`src/rtl/cic_pkg.sv`:
```
// Shared CIC helpers: width-growth arithmetic and trim/extend macros for the
// width rules used by both the decimator and the interpolator.
`ifndef CIC_PKG_MACROS_SVH
`define CIC_PKG_MACROS_SVH
// Keep the OW most significant bits of a VW-bit vector (drops LSBs).
`define CIC_TRIM(v, vw, ow) v[(vw)-1 -: (ow)]
// Left-justify a VW-bit vector into OW bits, OW > VW (zero-fills LSBs).
`define CIC_EXTEND(v, vw, ow) {v, {((ow)-(vw)){1'b0}}}
`endif

package cic_pkg;

  typedef enum logic {
    CIC_DECIMATE    = 1'b0,
    CIC_INTERPOLATE = 1'b1
  } cic_dir_e;

  // Ceiling log2; clog2(0) = clog2(1) = 0.
  function automatic int unsigned clog2(input longint unsigned v);
    int unsigned r;
    r = 0;
    for (int i = 0; i < 63; i++) begin
      if ((64'd1 << i) < v) r = 32'(i) + 32'd1;
    end
    return r;
  endfunction

  // Bits of growth: (R*M)^N for the decimator, (R*M)^N / R for the interpolator.
  function automatic int unsigned cic_growth(input int unsigned n, input int unsigned r,
                                             input int unsigned m, input cic_dir_e dir);
    longint unsigned g;
    g = 64'd1;
    for (int unsigned k = 0; k < n; k++) g = g * (64'(r) * 64'(m));
    if (dir == CIC_INTERPOLATE) g = g / 64'(r);
    return clog2(g);
  endfunction

endpackage

```
`src/rtl/cic_integrator.sv`:
```
// W-bit enabled accumulator with synchronous clear.
// Ports: clk, i_clr (sync clear), i_en (accumulate enable), i_in (addend),
//        o_acc (registered running sum, modular wrap).
module cic_integrator
  import cic_pkg::*;
#(
  parameter int unsigned W = 8
) (
  input  logic         clk,
  input  logic         i_clr,
  input  logic         i_en,
  input  logic [W-1:0] i_in,
  output logic [W-1:0] o_acc
);

  logic [W-1:0] r_acc;

  always_ff @(posedge clk) begin
    if (i_clr)     r_acc <= '0;
    else if (i_en) r_acc <= r_acc + i_in;
  end

  assign o_acc = r_acc;

endmodule

```
`src/rtl/cic_interpolator.sv`:
```
// Cascaded integrator-comb interpolator: comb at the low rate, zero-stuff by R,
// integrators at the high rate. One x consumed per R enabled clocks.
// Ports: clk, rst (sync, active-high), enabled (clock enable), x (low-rate in),
//        clk_transfer (comb strobe, cycle that consumes x), y (registered
//        high-rate out), y_valid (registered, high for each enabled cycle).
module cic_interpolator
  import cic_pkg::*;
#(
  parameter int unsigned N         = 3,
  parameter int unsigned R         = 4,
  parameter int unsigned M         = 1,
  parameter int unsigned X_WIDTH   = 8,
  parameter int unsigned Y_WIDTH   = 8,
  parameter int unsigned PRECISION = 8
) (
  input  logic               clk,
  input  logic               rst,
  input  logic               enabled,
  input  logic [X_WIDTH-1:0] x,
  output logic               clk_transfer,
  output logic [Y_WIDTH-1:0] y,
  output logic               y_valid
);

  localparam int unsigned GROWTH = cic_growth(N, R, M, CIC_INTERPOLATE);
  localparam int unsigned W      = PRECISION + GROWTH;
  localparam int unsigned PW     = (R > 1) ? clog2(64'(R)) : 1;

  logic [PW-1:0]        r_phase;
  logic [PRECISION-1:0] w_xp;
  logic [W-1:0]         w_c0;
  logic [W-1:0]         w_stuff;
  logic [W-1:0]         w_int_out;
  logic [Y_WIDTH-1:0]   w_y_next;
  logic [Y_WIDTH-1:0]   r_y;
  logic                 r_y_valid;

  // Phase counter; reset forces the first post-reset enabled cycle to transfer.
  always_ff @(posedge clk) begin
    if (rst)          r_phase <= '0;
    else if (enabled) r_phase <= (r_phase == PW'(R - 1)) ? '0 : r_phase + PW'(1);
  end

  assign clk_transfer = enabled & ~rst & (r_phase == '0);

  // Input conditioning to PRECISION bits, then sign extension to W.
  if (PRECISION < X_WIDTH) begin : g_x_trim
    logic w_unused_x_lsbs;
    assign w_xp            = `CIC_TRIM(x, X_WIDTH, PRECISION);
    assign w_unused_x_lsbs = ^x[X_WIDTH-PRECISION-1:0];
  end else if (PRECISION == X_WIDTH) begin : g_x_pass
    assign w_xp = x;
  end else begin : g_x_ext
    assign w_xp = `CIC_EXTEND(x, X_WIDTH, PRECISION);
  end

  assign w_c0 = W'($signed(w_xp));

  // Comb chain at the low rate; delay lines advance only on transfer cycles.
  for (genvar k = 0; k < N; k++) begin : g_comb
    logic [W-1:0] w_in;
    logic [W-1:0] w_out;
    logic [W-1:0] r_dly [M];

    if (k == 0) begin : g_first
      assign w_in = w_c0;
    end else begin : g_next
      assign w_in = g_comb[k-1].w_out;
    end

    always_ff @(posedge clk) begin
      if (rst) begin
        for (int m = 0; m < M; m++) r_dly[m] <= '0;
      end else if (clk_transfer) begin
        r_dly[0] <= w_in;
        for (int m = 1; m < M; m++) r_dly[m] <= r_dly[m-1];
      end
    end

    assign w_out = w_in - r_dly[M-1];
  end

  // Zero-stuff: comb output enters the integrators only on transfer cycles.
  assign w_stuff = clk_transfer ? g_comb[N-1].w_out : '0;

  // Integrator pipeline: each stage adds the previous stage's registered sum.
  for (genvar k = 0; k < N; k++) begin : g_int
    logic [W-1:0] w_in;
    logic [W-1:0] w_acc;

    if (k == 0) begin : g_first
      assign w_in = w_stuff;
    end else begin : g_next
      assign w_in = g_int[k-1].w_acc;
    end

    cic_integrator #(.W(W)) u_int (
      .clk   (clk),
      .i_clr (rst),
      .i_en  (enabled),
      .i_in  (w_in),
      .o_acc (w_acc)
    );
  end

  assign w_int_out = g_int[N-1].w_acc;

  // Output width rule: keep MSBs when narrowing, left-justify when widening.
  if (Y_WIDTH <= W) begin : g_y_trim
    assign w_y_next = `CIC_TRIM(w_int_out, W, Y_WIDTH);
    if (Y_WIDTH < W) begin : g_lsbs
      logic w_unused_y_lsbs;
      assign w_unused_y_lsbs = ^w_int_out[W-Y_WIDTH-1:0];
    end
  end else begin : g_y_ext
    assign w_y_next = `CIC_EXTEND(w_int_out, W, Y_WIDTH);
  end

  always_ff @(posedge clk) begin
    if (rst) begin
      r_y       <= '0;
      r_y_valid <= 1'b0;
    end else begin
      r_y_valid <= enabled;
      if (enabled) r_y <= w_y_next;
    end
  end

  assign y       = r_y;
  assign y_valid = r_y_valid;

endmodule

```
`config.mk`:
```
export PLATFORM = ihp-sg13g2
export DESIGN_NAME = cic_interpolator
export DESIGN_NICKNAME = d
export VERILOG_FILES = /design/src/rtl/cic_pkg.sv /design/src/rtl/cic_integrator.sv /design/src/rtl/cic_interpolator.sv
export SDC_FILE = /design/constraint.sdc
export NUM_CORES = 1
export LEC_CHECK = 0
export ABC_AREA = 1
export BUFFER_PORTS_ARGS = -buffer_cell sg13g2_buf_4
export CORE_MARGIN = 20
export CORE_UTILIZATION = 35
export CTS_CLUSTER_DIAMETER = 30
export DETAILED_ROUTE_END_ITERATION = 10
export PLACE_DENSITY = 0.59
export SYNTH_ARGS = -nofsm -noshare
export SYNTH_HDL_FRONTEND = slang
export SYNTH_SLANG_ARGS = --single-unit
```
`constraint.sdc`:
```
create_clock -name clk -period 4.5 [get_ports clk]
set_clock_uncertainty 0.15 [all_clocks]
set_input_delay 0.675 -clock clk [delete_from_list [all_inputs] [get_ports clk]]
set_output_delay 0.675 -clock clk [all_outputs]
set_load 0.03 [all_outputs]
```
==> impl_metrics.py, run 1 <==
metrics = {
    "grt": {
        "antenna_found_initial": 0,
        "grt_pass1_wl_um": 22660,
        "grt_pass1_vias": 4450,
        "grt_max_degree": 17,
        "globalRouteOverflowTotal": 0,
        "grt_usage_pct": 4.519,
    },
    "clock_network": {
        "cts_max_level": 4,
        "cts_made_buffers": 17,
        "cts.path.max_buffers": 2,
        "insertion_delay_ns": 0.30,
        "ctsResizeCount": 0,
        "clockRootBuffer": "buf_8",
        "cts.sinks": 76,
        "cts_tree": "done",
        "ctsHoldBuffers": 0,
        "path_clk_slew_ns": 0.03,
        "cts_setup_buffers": 0,
    },
    "routing": {
        "wl_per_cell_um": 15.11,
        "wl_metal4_um": 77,
        "finalWirelength_um": 12980,
        "first_pass_iters": 4,
        "drt_iter0_markers": 109,
        "ant_nets": 0,
        "dr_total_vias": 4341,
        "wl_metal3_um": 6044,
        "wl_metal2_um": 6858,
        "drc": 0,
        "vias_per_cell": 5.054,
    },
    "yosys": {
        "ys_seq_area_share_pct": 39.68,
        "ys.warnings.count": 1,
        "syn_inst": 739,
        "synth_top_cells_by_area": "dfrbpq_1 (40%), nand2_1 (14%), o21ai_1 (7.4%)",
        "synth-main-ff-cell": "dfrbpq_1",
        "synth_area_leader_cell": "dfrbpq_1",
        "avgSynthCellArea_um2": 12.70,
        "netlist_area_mm2": 0.009382,
        "synth-seq-cells": 76,
        "synth_top_area_share_pct": 39.68,
        "synth.distinct_cells": 27,
    },
    "worst_setup_path": {
        "crit_end": "g_int[0].u_int.o_acc[11]",
        "critPathKind": "input port to flop",
        "r2r-end": "g_int[0].u_int.o_acc[11]",
        "r2r_slack_ns": 1.70,
        "rr_startpoint": "g_comb[0].r_dly[0][0]",
        "critPathLaunchType": "input port",
        "crit_start": "x[1]",
        "crit_arrival_ns": 3.06,
        "r2r.worst_path.cells": 28,
        "critPathMaxFanout": 6,
        "crit_required_ns": 4.53,
        "worstSetupEndpointType": "flop",
    },
    "final_layout": {
        "syn_to_final_growth_pct": 17.40,
        "final_common_cell": "nand2_1",
        "stdcell_area_mm2": 0.01102,
        "post-route-util_pct": 42.51,
        "diodes": 0,
        "fillers": 1663,
        "layout-drive-gt1-share_pct": 9.080,
        "layout_common_cells": "nand2_1 (175), inv_1 (96), o21ai_1 (77), dfrbpq_1 (76), tiehi (76)",
        "nets": 868,
    },
    "floorplanning": {
        "initial_core_util_pct": 36.21,
        "ios": 21,
        "core.rowCount": 42,
        "dieArea_mm2": 0.04150,
        "die_y_um": 203.7,
        "taps": 0,
        "fp.dieW_um": 203.7,
        "core_mm2": 0.02591,
    },
    "power": {
        "power_frac_clock_pct": 34.1,
        "p_per_area_mw_per_mm2": 203.4,
        "ir_worst_vdd_uv": 2181,
        "p_switching_uw": 525.9,
        "internal-power_uw": 1713,
        "p_seq_share_pct": 46.5,
        "comb_power_share_pct": 19.4,
        "swShare_pct": 23.48,
        "cellLeakagePower_uw": 0.9737,
    },
    "place": {
        "gp_congestion": 0.4841,
        "dpl.hpwl_um": 10100,
        "portBuffers": 20,
        "dp_slack_ns": 1.144,
        "dpl_cell_area_mm2": 0.01024,
    },
    "sta": {
        "slew_violations": 0,
        "fin_crit_sh_pct": 67.29,
        "rsz0062_at_grt": "false",
        "whs_ns": 0.1448,
        "layout_setup_ws_ns": 1.472,
        "max-slew-margin-rel_pct": 90.99,
        "drv_fanout": 1,
        "fmax_ghz": 0.3303,
        "worst_slew_pin_slew_ns": 0.2258,
        "finalSetupViolations": 0,
        "tns_ns": 0,
        "fin_crit_ns": 3.028,
        "hold_viol": 0,
    },
    "job": {
        "max_cap_viol_count": 0,
    },
    "run_status": {
        "status": "complete, but fails checks",
        "violations": "fanout limit",
    },
    "worst_hold_path": {
        "hold_start": "r_phase[1]",
        "hold_class": "flop to flop",
    },
}
## power groups by stage
stage / Clock [uW] / Combinational (uW) / Sequential, uW
after CTS: 784 / 438 / 1040
final: 763 / 436 / 1040
after detailed placement: 0 / 436 / 1050
after floorplan: 0 / 362 / 1040
after global routing: 813 / 499 / 1050
after global placement: 0 / 430 / 1050
## Yosys cell counts (2+ instances only)
library cell / instances
nand2b_1: 16
inv_1: 92
xnor2_1: 43
buf_1: 19
dfrbpq_1: 76
o21ai_1: 77
nor2b_1: 13
nand3_1: 50
xor2_1: 17
nand2_2: 35
nor2_1: 51
nand2_1: 175
nor3_1: 8
a21oi_1: 53
and3_1: 2
## worst min path at each step
| stage | end | slack (ns) | cells after the start |
|---|---|---|---|
| after detailed placement | r_phase[1] | 0.14 | 2 |
| after global routing | g_comb[2].r_dly[0][2] | 0.17 | 2 |
| final | r_phase[1] | 0.14 | 2 |
| after global placement | g_int[2].u_int.o_acc[0] | 0.14 | 2 |
| after CTS | r_phase[1] | 0.15 | 2 |
| after floorplan | r_phase[1] | 0.12 | 2 |
## layout make-up
class	count	area, um2	area share [%]
multi-input cells	548	4986	45.26
clock inverters	4	21.77	0.1977
clock buffers	17	749.3	6.803
inverters	94	518.9	4.711
tie cells	76	551.6	5.007
flip-flops and latches	76	3723	33.80
repair buffers	44	464.5	4.217
## stage by stage
step                instances  power, uW
floorplan                 814       1406
global placement          838       1479
detailed placement        838       1487
CTS                       859       2265
global route              859       2361
finish                    859       2240
## state kept, by name, summed over array words and instances (netlist names)
signal,cells
y,8
g_int.u_int.o_acc,36
y_valid,1
g_comb.r_dly,29
r_phase,2
## metal layers
layer	vias to the layer above	global-route usage [%]	share of wire [%]
Metal4	0	0	0.59
Metal1	2555	-	-
Metal3	16	8.178	47
Metal5	-	0	0
Metal2	1770	10.07	53
## critical path, stage by stage
cell and delay [ns]:
buf_4 0.07, inv_1 0.03, nand2_1 0.06, a21oi_1 0.10, xnor2_1 0.21, nor2_1 0.07
o21ai_1 0.17, nand2_2 0.11, nand2_2 0.05, nand2_2 0.07, nand2_2 0.05, nand2_2 0.06
nand2_2 0.05, nand2_2 0.08, nand2_2 0.05, nand2_2 0.07, nand3_1 0.11, nand2_2 0.12
xnor2_1 0.11, nand3_1 0.14, nand2_1 0.06, xnor2_1 0.11, nand2_2 0.06, xnor2_1 0.13
nand2_2 0.09, nand3_1 0.06, nand2_2 0.05, nor2b_2 0.04
## logic make-up (layout without fill, tap and decap cells)
group | Yosys count | after routing | share of synthesized area, %
simple gates | 356 | 356 | 30.98
compound gates | 132 | 132 | 12.88
buf+inv | 114 | 159 | 7.097
flops | 76 | 76 | 39.68
xor+xnor | 60 | 60 | 9.283
other cells | 1 | 76 | 0.07735
(Power assumes the default switching activity.)
==> inputs of run 2 (changes only) <==
- clock period: 4.5 -> 3 ns (I/O delays scaled with it)
==> impl_metrics.py, run 2 (synthesis results as in run 1) <==
metrics = {
    "run_status": {
        "status": "complete, but fails checks",
        "violations": "fanout limit",
    },
    "worst_hold_path": {
        "hold_end": "r_phase[1]",
        "hold_start": "r_phase[1]",
        "hold_depth": 2,
        "hold_class": "flop to flop",
    },
    "grt": {
        "grtUsagemetal4_pct": 0,
        "grt_pass1_wl_um": 22750,
        "grt_max_degree": 17,
        "grt_util_metal3_pct": 8.285,
        "globalRouteOverflowTotal": 0,
        "grt_pass1_vias": 4464,
        "antenna_found_initial": 0,
        "top_usage_layer": "Metal2",
        "grt_use_metal2_pct": 10.10,
        "grt_usage_pct": 4.556,
    },
    "routing": {
        "vias_per_cell": 4.852,
        "first_pass_iters": 4,
        "drt_iter0_markers": 112,
        "ant_nets": 0,
        "wl_per_cell_um": 14.60,
        "drc": 0,
        "finalWirelength_um": 13250,
        "dr_total_vias": 4401,
    },
    "place": {
        "gp_congestion": 0.4834,
        "portBuffers": 20,
        "dpl.hpwl_um": 10230,
        "place_inst": 874,
        "dp_slack_ns": -0.01103,
    },
    "floorplanning": {
        "initial_core_util_pct": 36.21,
        "fp.dieW_um": 203.7,
        "core_mm2": 0.02591,
        "dieArea_mm2": 0.04150,
        "core.rowCount": 42,
        "die_y_um": 203.7,
        "ios": 21,
        "taps": 0,
    },
    "sta": {
        "tns_ns": 0,
        "fin_crit_sh_pct": 89.93,
        "slew_violations": 0,
        "hold_viol": 0,
        "max-slew-margin-rel_pct": 89.22,
        "finalSetupViolations": 0,
        "worst_slew_pin_slew_ns": 0.2702,
        "layout_setup_ws_ns": 0.3022,
        "drv_fanout": 1,
        "fmax_ghz": 0.3707,
        "whs_ns": 0.1446,
        "fin_crit_ns": 2.698,
    },
    "final_layout": {
        "final_cell_count_no_fill": 907,
        "layout-drive-gt1-share_pct": 11.69,
        "layout_common_cells": "nand2_1 (164), inv_1 (96), o21ai_1 (77), tiehi (76), dfrbpq_1 (74)",
        "syn_to_final_growth_pct": 22.36,
        "largest_register_ffs": 36,
        "diodes": 0,
        "final_common_cell": "nand2_1",
        "nets": 916,
    },
    "worst_setup_path": {
        "critPathMaxFanout": 5,
        "path_delay_family": "simple AND/OR/NAND/NOR gates",
        "r2r.worst_path.cells": 31,
        "r2r_slack_ns": 0.34,
        "critical-path-slowest-cell": "o21ai_1",
        "critPathKind": "input port to flop",
        "r2r-end": "g_int[0].u_int.o_acc[11]",
        "cpMostUsedCell": "nand2_2",
        "worstSetupEndpointType": "flop",
        "critPathLaunchType": "input port",
        "critPathBufInv": 3,
        "rr_startpoint": "g_comb[0].r_dly[0][0]",
        "crit_required_ns": 3.03,
        "crit_arrival_ns": 2.73,
        "crit_start": "x[1]",
        "max_stage_delay_ns": 0.17,
    },
    "power": {
        "p_per_area_mw_per_mm2": 300.2,
        "cellLeakagePower_uw": 0.9409,
        "power_frac_clock_pct": 33.2,
        "p_total_uw": 3446,
        "internal-power_uw": 2624,
        "p_switching_uw": 821.4,
        "comb_power_share_pct": 21.5,
        "swShare_pct": 23.84,
        "p_seq_share_pct": 45.3,
        "ir_worst_vdd_uv": 7713,
    },
    "clock_network": {
        "cts.sinks": 76,
        "cts_max_level": 4,
        "cts.path.max_buffers": 2,
        "cts_tree": "done",
        "insertion_delay_ns": 0.30,
        "path_clk_slew_ns": 0.03,
        "cts_made_buffers": 17,
        "clockRootBuffer": "buf_8",
    },
    "job": {
        "max_cap_viol_count": 0,
    },
}
run 2: changes by cell type in the layout (fill, tap and decap cells not counted), moves of 4 or more:
| cell | before | now |
|---|---|---|
| nor2_1 | 51 | 46 |
| buf_1 | 24 | 69 |
| nor2_2 | 1 | 6 |
| a21oi_1 | 53 | 49 |
| nand2_2 | 35 | 46 |
| nand2_1 | 175 | 164 |
| a21oi_2 | 1 | 5 |
run 2: worst register-to-register path: cells and delay by family (launching register included):
family	cells	stage delay, ns
XOR/XNOR	1	0.13
flip-flops	1	0.21
AO/OA/AOI/OAI	2	0.21
buffers and inverters	2	0.18
AND/OR/NAND/NOR	26	1.68
run 2: layer usage:
layer   vias up  routed length (um)
Metal2     1738                7011
Metal3       13                6113
Metal4        0                 120
Metal1     2650                   -
Metal5        -                   0
run 2: stage by stage:
step                      util, %  instance area [um2]
after floorplan                 -                 9927
after global placement      40.55                10510
after detailed placement    40.55                10510
after CTS                   43.52                11280
after global routing        44.31                11480
final                       44.31                11480
run 2: worst max-delay path by stage:
stage	slack, ns	cells after the start	to
6_report	0.30	33	g_int[0].u_int.o_acc[11]
4_1_cts	0.26	32	g_int[0].u_int.o_acc[11]
3_5_place_dp	-0.01	31	g_int[0].u_int.o_acc[11]
3_3_place_gp	0.02	33	g_int[0].u_int.o_acc[11]
5_1_grt	-0.009	33	g_int[0].u_int.o_acc[11]
2_1_floorplan	0.21	27	g_int[0].u_int.o_acc[11]
run 2: repair_timing:
item / in CTS / in global routing
setup buffers: 0 / 12
hold buffers: 0 / 0
setup endpoints to repair: 0 / 3
gates resized for setup: 0 / 26
run 2: cell type report:
cell class                      instances  area (um2)
Multi-Input combinational cell        548        5088
Sequential cell                        76        3727
Clock buffer                           17       749.3
Clock inverter                          4       21.77
Tie cell                               76       551.6
Fill cell                            1674       14430
Inverter                               94       518.9
Timing Repair Buffer                   92       823.7
run 2: power by group through the flow:
stage	Combinational, uW	Sequential (uW)	Clock, uW
after floorplan	543	1570	0
after global placement	684	1570	0
after detailed placement	692	1580	0
after CTS	695	1560	1180
after global routing	850	1570	1220
final	741	1560	1140
==> inputs of run 3 (changes only) <==
- CELL_PAD_IN_SITES_DETAIL_PLACEMENT: not set -> 0
- CELL_PAD_IN_SITES_GLOBAL_PLACEMENT: not set -> 1
- PLACE_DENSITY: 0.59 -> 0.7
- SKIP_LAST_GASP: not set -> 1
==> impl_metrics.py, run 3 (synthesis results as in run 1) <==
metrics = {
    "final_layout": {
        "final_common_cell": "nand2_1",
        "largest_register_ffs": 36,
        "layout_common_cells": "nand2_1 (171), inv_1 (96), o21ai_1 (77), tiehi (76), dfrbpq_1 (74)",
        "syn_to_final_growth_pct": 19.86,
        "diodes": 0,
        "nets": 893,
        "layout-drive-gt1-share_pct": 10.07,
    },
    "place": {
        "portBuffers": 20,
        "gp_congestion": 0.4850,
        "dpl.hpwl_um": 11070,
        "dp_slack_ns": -0.06641,
    },
    "clock_network": {
        "ctsHoldBuffers": 0,
        "cts_made_buffers": 17,
        "cts_tree": "done",
        "cts.sinks": 76,
        "insertion_delay_ns": 0.30,
        "cts_max_level": 4,
        "cts.path.max_buffers": 2,
        "path_clk_slew_ns": 0.03,
        "clockRootBuffer": "buf_8",
    },
    "sta": {
        "hold_viol": 0,
        "fmax_ghz": 0.3630,
        "rsz0062_at_grt": "true",
        "tns_ns": 0,
        "finalSetupViolations": 0,
        "worst_slew_pin_slew_ns": 0.2490,
        "drv_fanout": 1,
        "fin_crit_sh_pct": 91.83,
        "layout_setup_ws_ns": 0.2452,
        "fin_crit_ns": 2.755,
        "max-slew-margin-rel_pct": 90.07,
        "slew_violations": 0,
    },
    "floorplanning": {
        "core.rowCount": 42,
        "dieArea_mm2": 0.04150,
        "initial_core_util_pct": 36.21,
        "ios": 21,
        "die_y_um": 203.7,
        "core_mm2": 0.02591,
        "fp.dieW_um": 203.7,
        "taps": 0,
    },
    "job": {
        "max_cap_viol_count": 0,
    },
    "routing": {
        "drc": 0,
        "finalWirelength_um": 14180,
        "vias_per_cell": 5.057,
        "drt_iter0_markers": 143,
        "dr_total_vias": 4470,
        "ant_nets": 0,
        "first_pass_iters": 4,
        "wl_per_cell_um": 16.04,
    },
    "worst_setup_path": {
        "critPathMaxFanout": 5,
        "critPathKind": "input port to flop",
        "critPathLaunchType": "input port",
        "crit_arrival_ns": 2.78,
        "critical-path-slowest-cell": "xnor2_1",
        "max_stage_delay_ns": 0.13,
        "worstSetupEndpointType": "flop",
        "crit_required_ns": 3.03,
        "cpMostUsedCell": "nand2_2",
    },
    "power": {
        "p_total_uw": 3417,
        "p_per_area_mw_per_mm2": 303.8,
        "ir_worst_vdd_uv": 7988,
        "cellLeakagePower_uw": 0.9639,
    },
    "grt": {
        "grt_pass1_vias": 4412,
        "grt_max_degree": 17,
        "grt_usage_pct": 4.777,
        "antenna_found_initial": 0,
        "grt_pass1_wl_um": 23920,
        "globalRouteOverflowTotal": 0,
    },
    "run_status": {
        "status": "complete, but fails checks",
        "violations": "fanout limit",
    },
    "worst_hold_path": {
        "hold_class": "flop to flop",
    },
}
==> run 3: where the power goes <==
part           total [uW]  internal (uW)  switching, uW
clock                1150            801            348
sequential           1560           1510           55.6
combinational         704            288            416
==> run 3: worst max-delay path: cells and delay by family <==
family | cells | cell delay (ns)
simple gates | 27 | 1.65
buf+inv | 4 | 0.33
compound gates | 2 | 0.19
xor+xnor | 1 | 0.13
==> run 3: routing by layer <==
layer	wire length, um	global-route usage (%)	vias up
Metal1	-	-	2602
Metal4	160	0	0
Metal3	6279	8.087	26
Metal2	7736	11.36	1842
Metal5	0	0	-
==> run 3: stage by stage <==
| stage | instances | cell area [um2] | util [%] | hold WS, ns |
|---|---|---|---|---|
| finish | 884 | 11250 | 43.40 | 0.1442 |
| global placement | 857 | 10380 | 40.07 | 0.1323 |
| floorplan | 814 | 9927 | - | 0.1201 |
| detailed placement | 857 | 10380 | 40.07 | 0.1367 |
| global route | 884 | 11250 | 43.40 | 0.1544 |
| CTS | 878 | 11150 | 43.05 | 0.1450 |
==> run 3: worst paths after layout <==
check | cells past startpoint | slack [ns] | start | to
max | 34 | 0.25 | x[1] | g_int[0].u_int.o_acc[11]
min | 2 | 0.14 | r_phase[1] | r_phase[1]
max reg2reg | 34 | 0.27 | g_comb[0].r_dly[0][1] | g_int[0].u_int.o_acc[11]
min reg2reg | 2 | 0.14 | r_phase[1] | r_phase[1]
==> run 3: area by class of cell <==
class / instances / area, um2
Clock buffer: 17 / 749.3
Clock inverter: 4 / 21.77
Fill cell: 1652 / 14660
Inverter: 94 / 518.9
Multi-Input combinational cell: 548 / 5031
Sequential cell: 76 / 3727
Tie cell: 76 / 551.6
Timing Repair Buffer: 69 / 645.9
==> run 3: what timing repair did <==
item / CTS / global route
setup buffers: 0 / 6
setup endpoints to repair: 0 / 2
gates resized for setup: 0 / 11
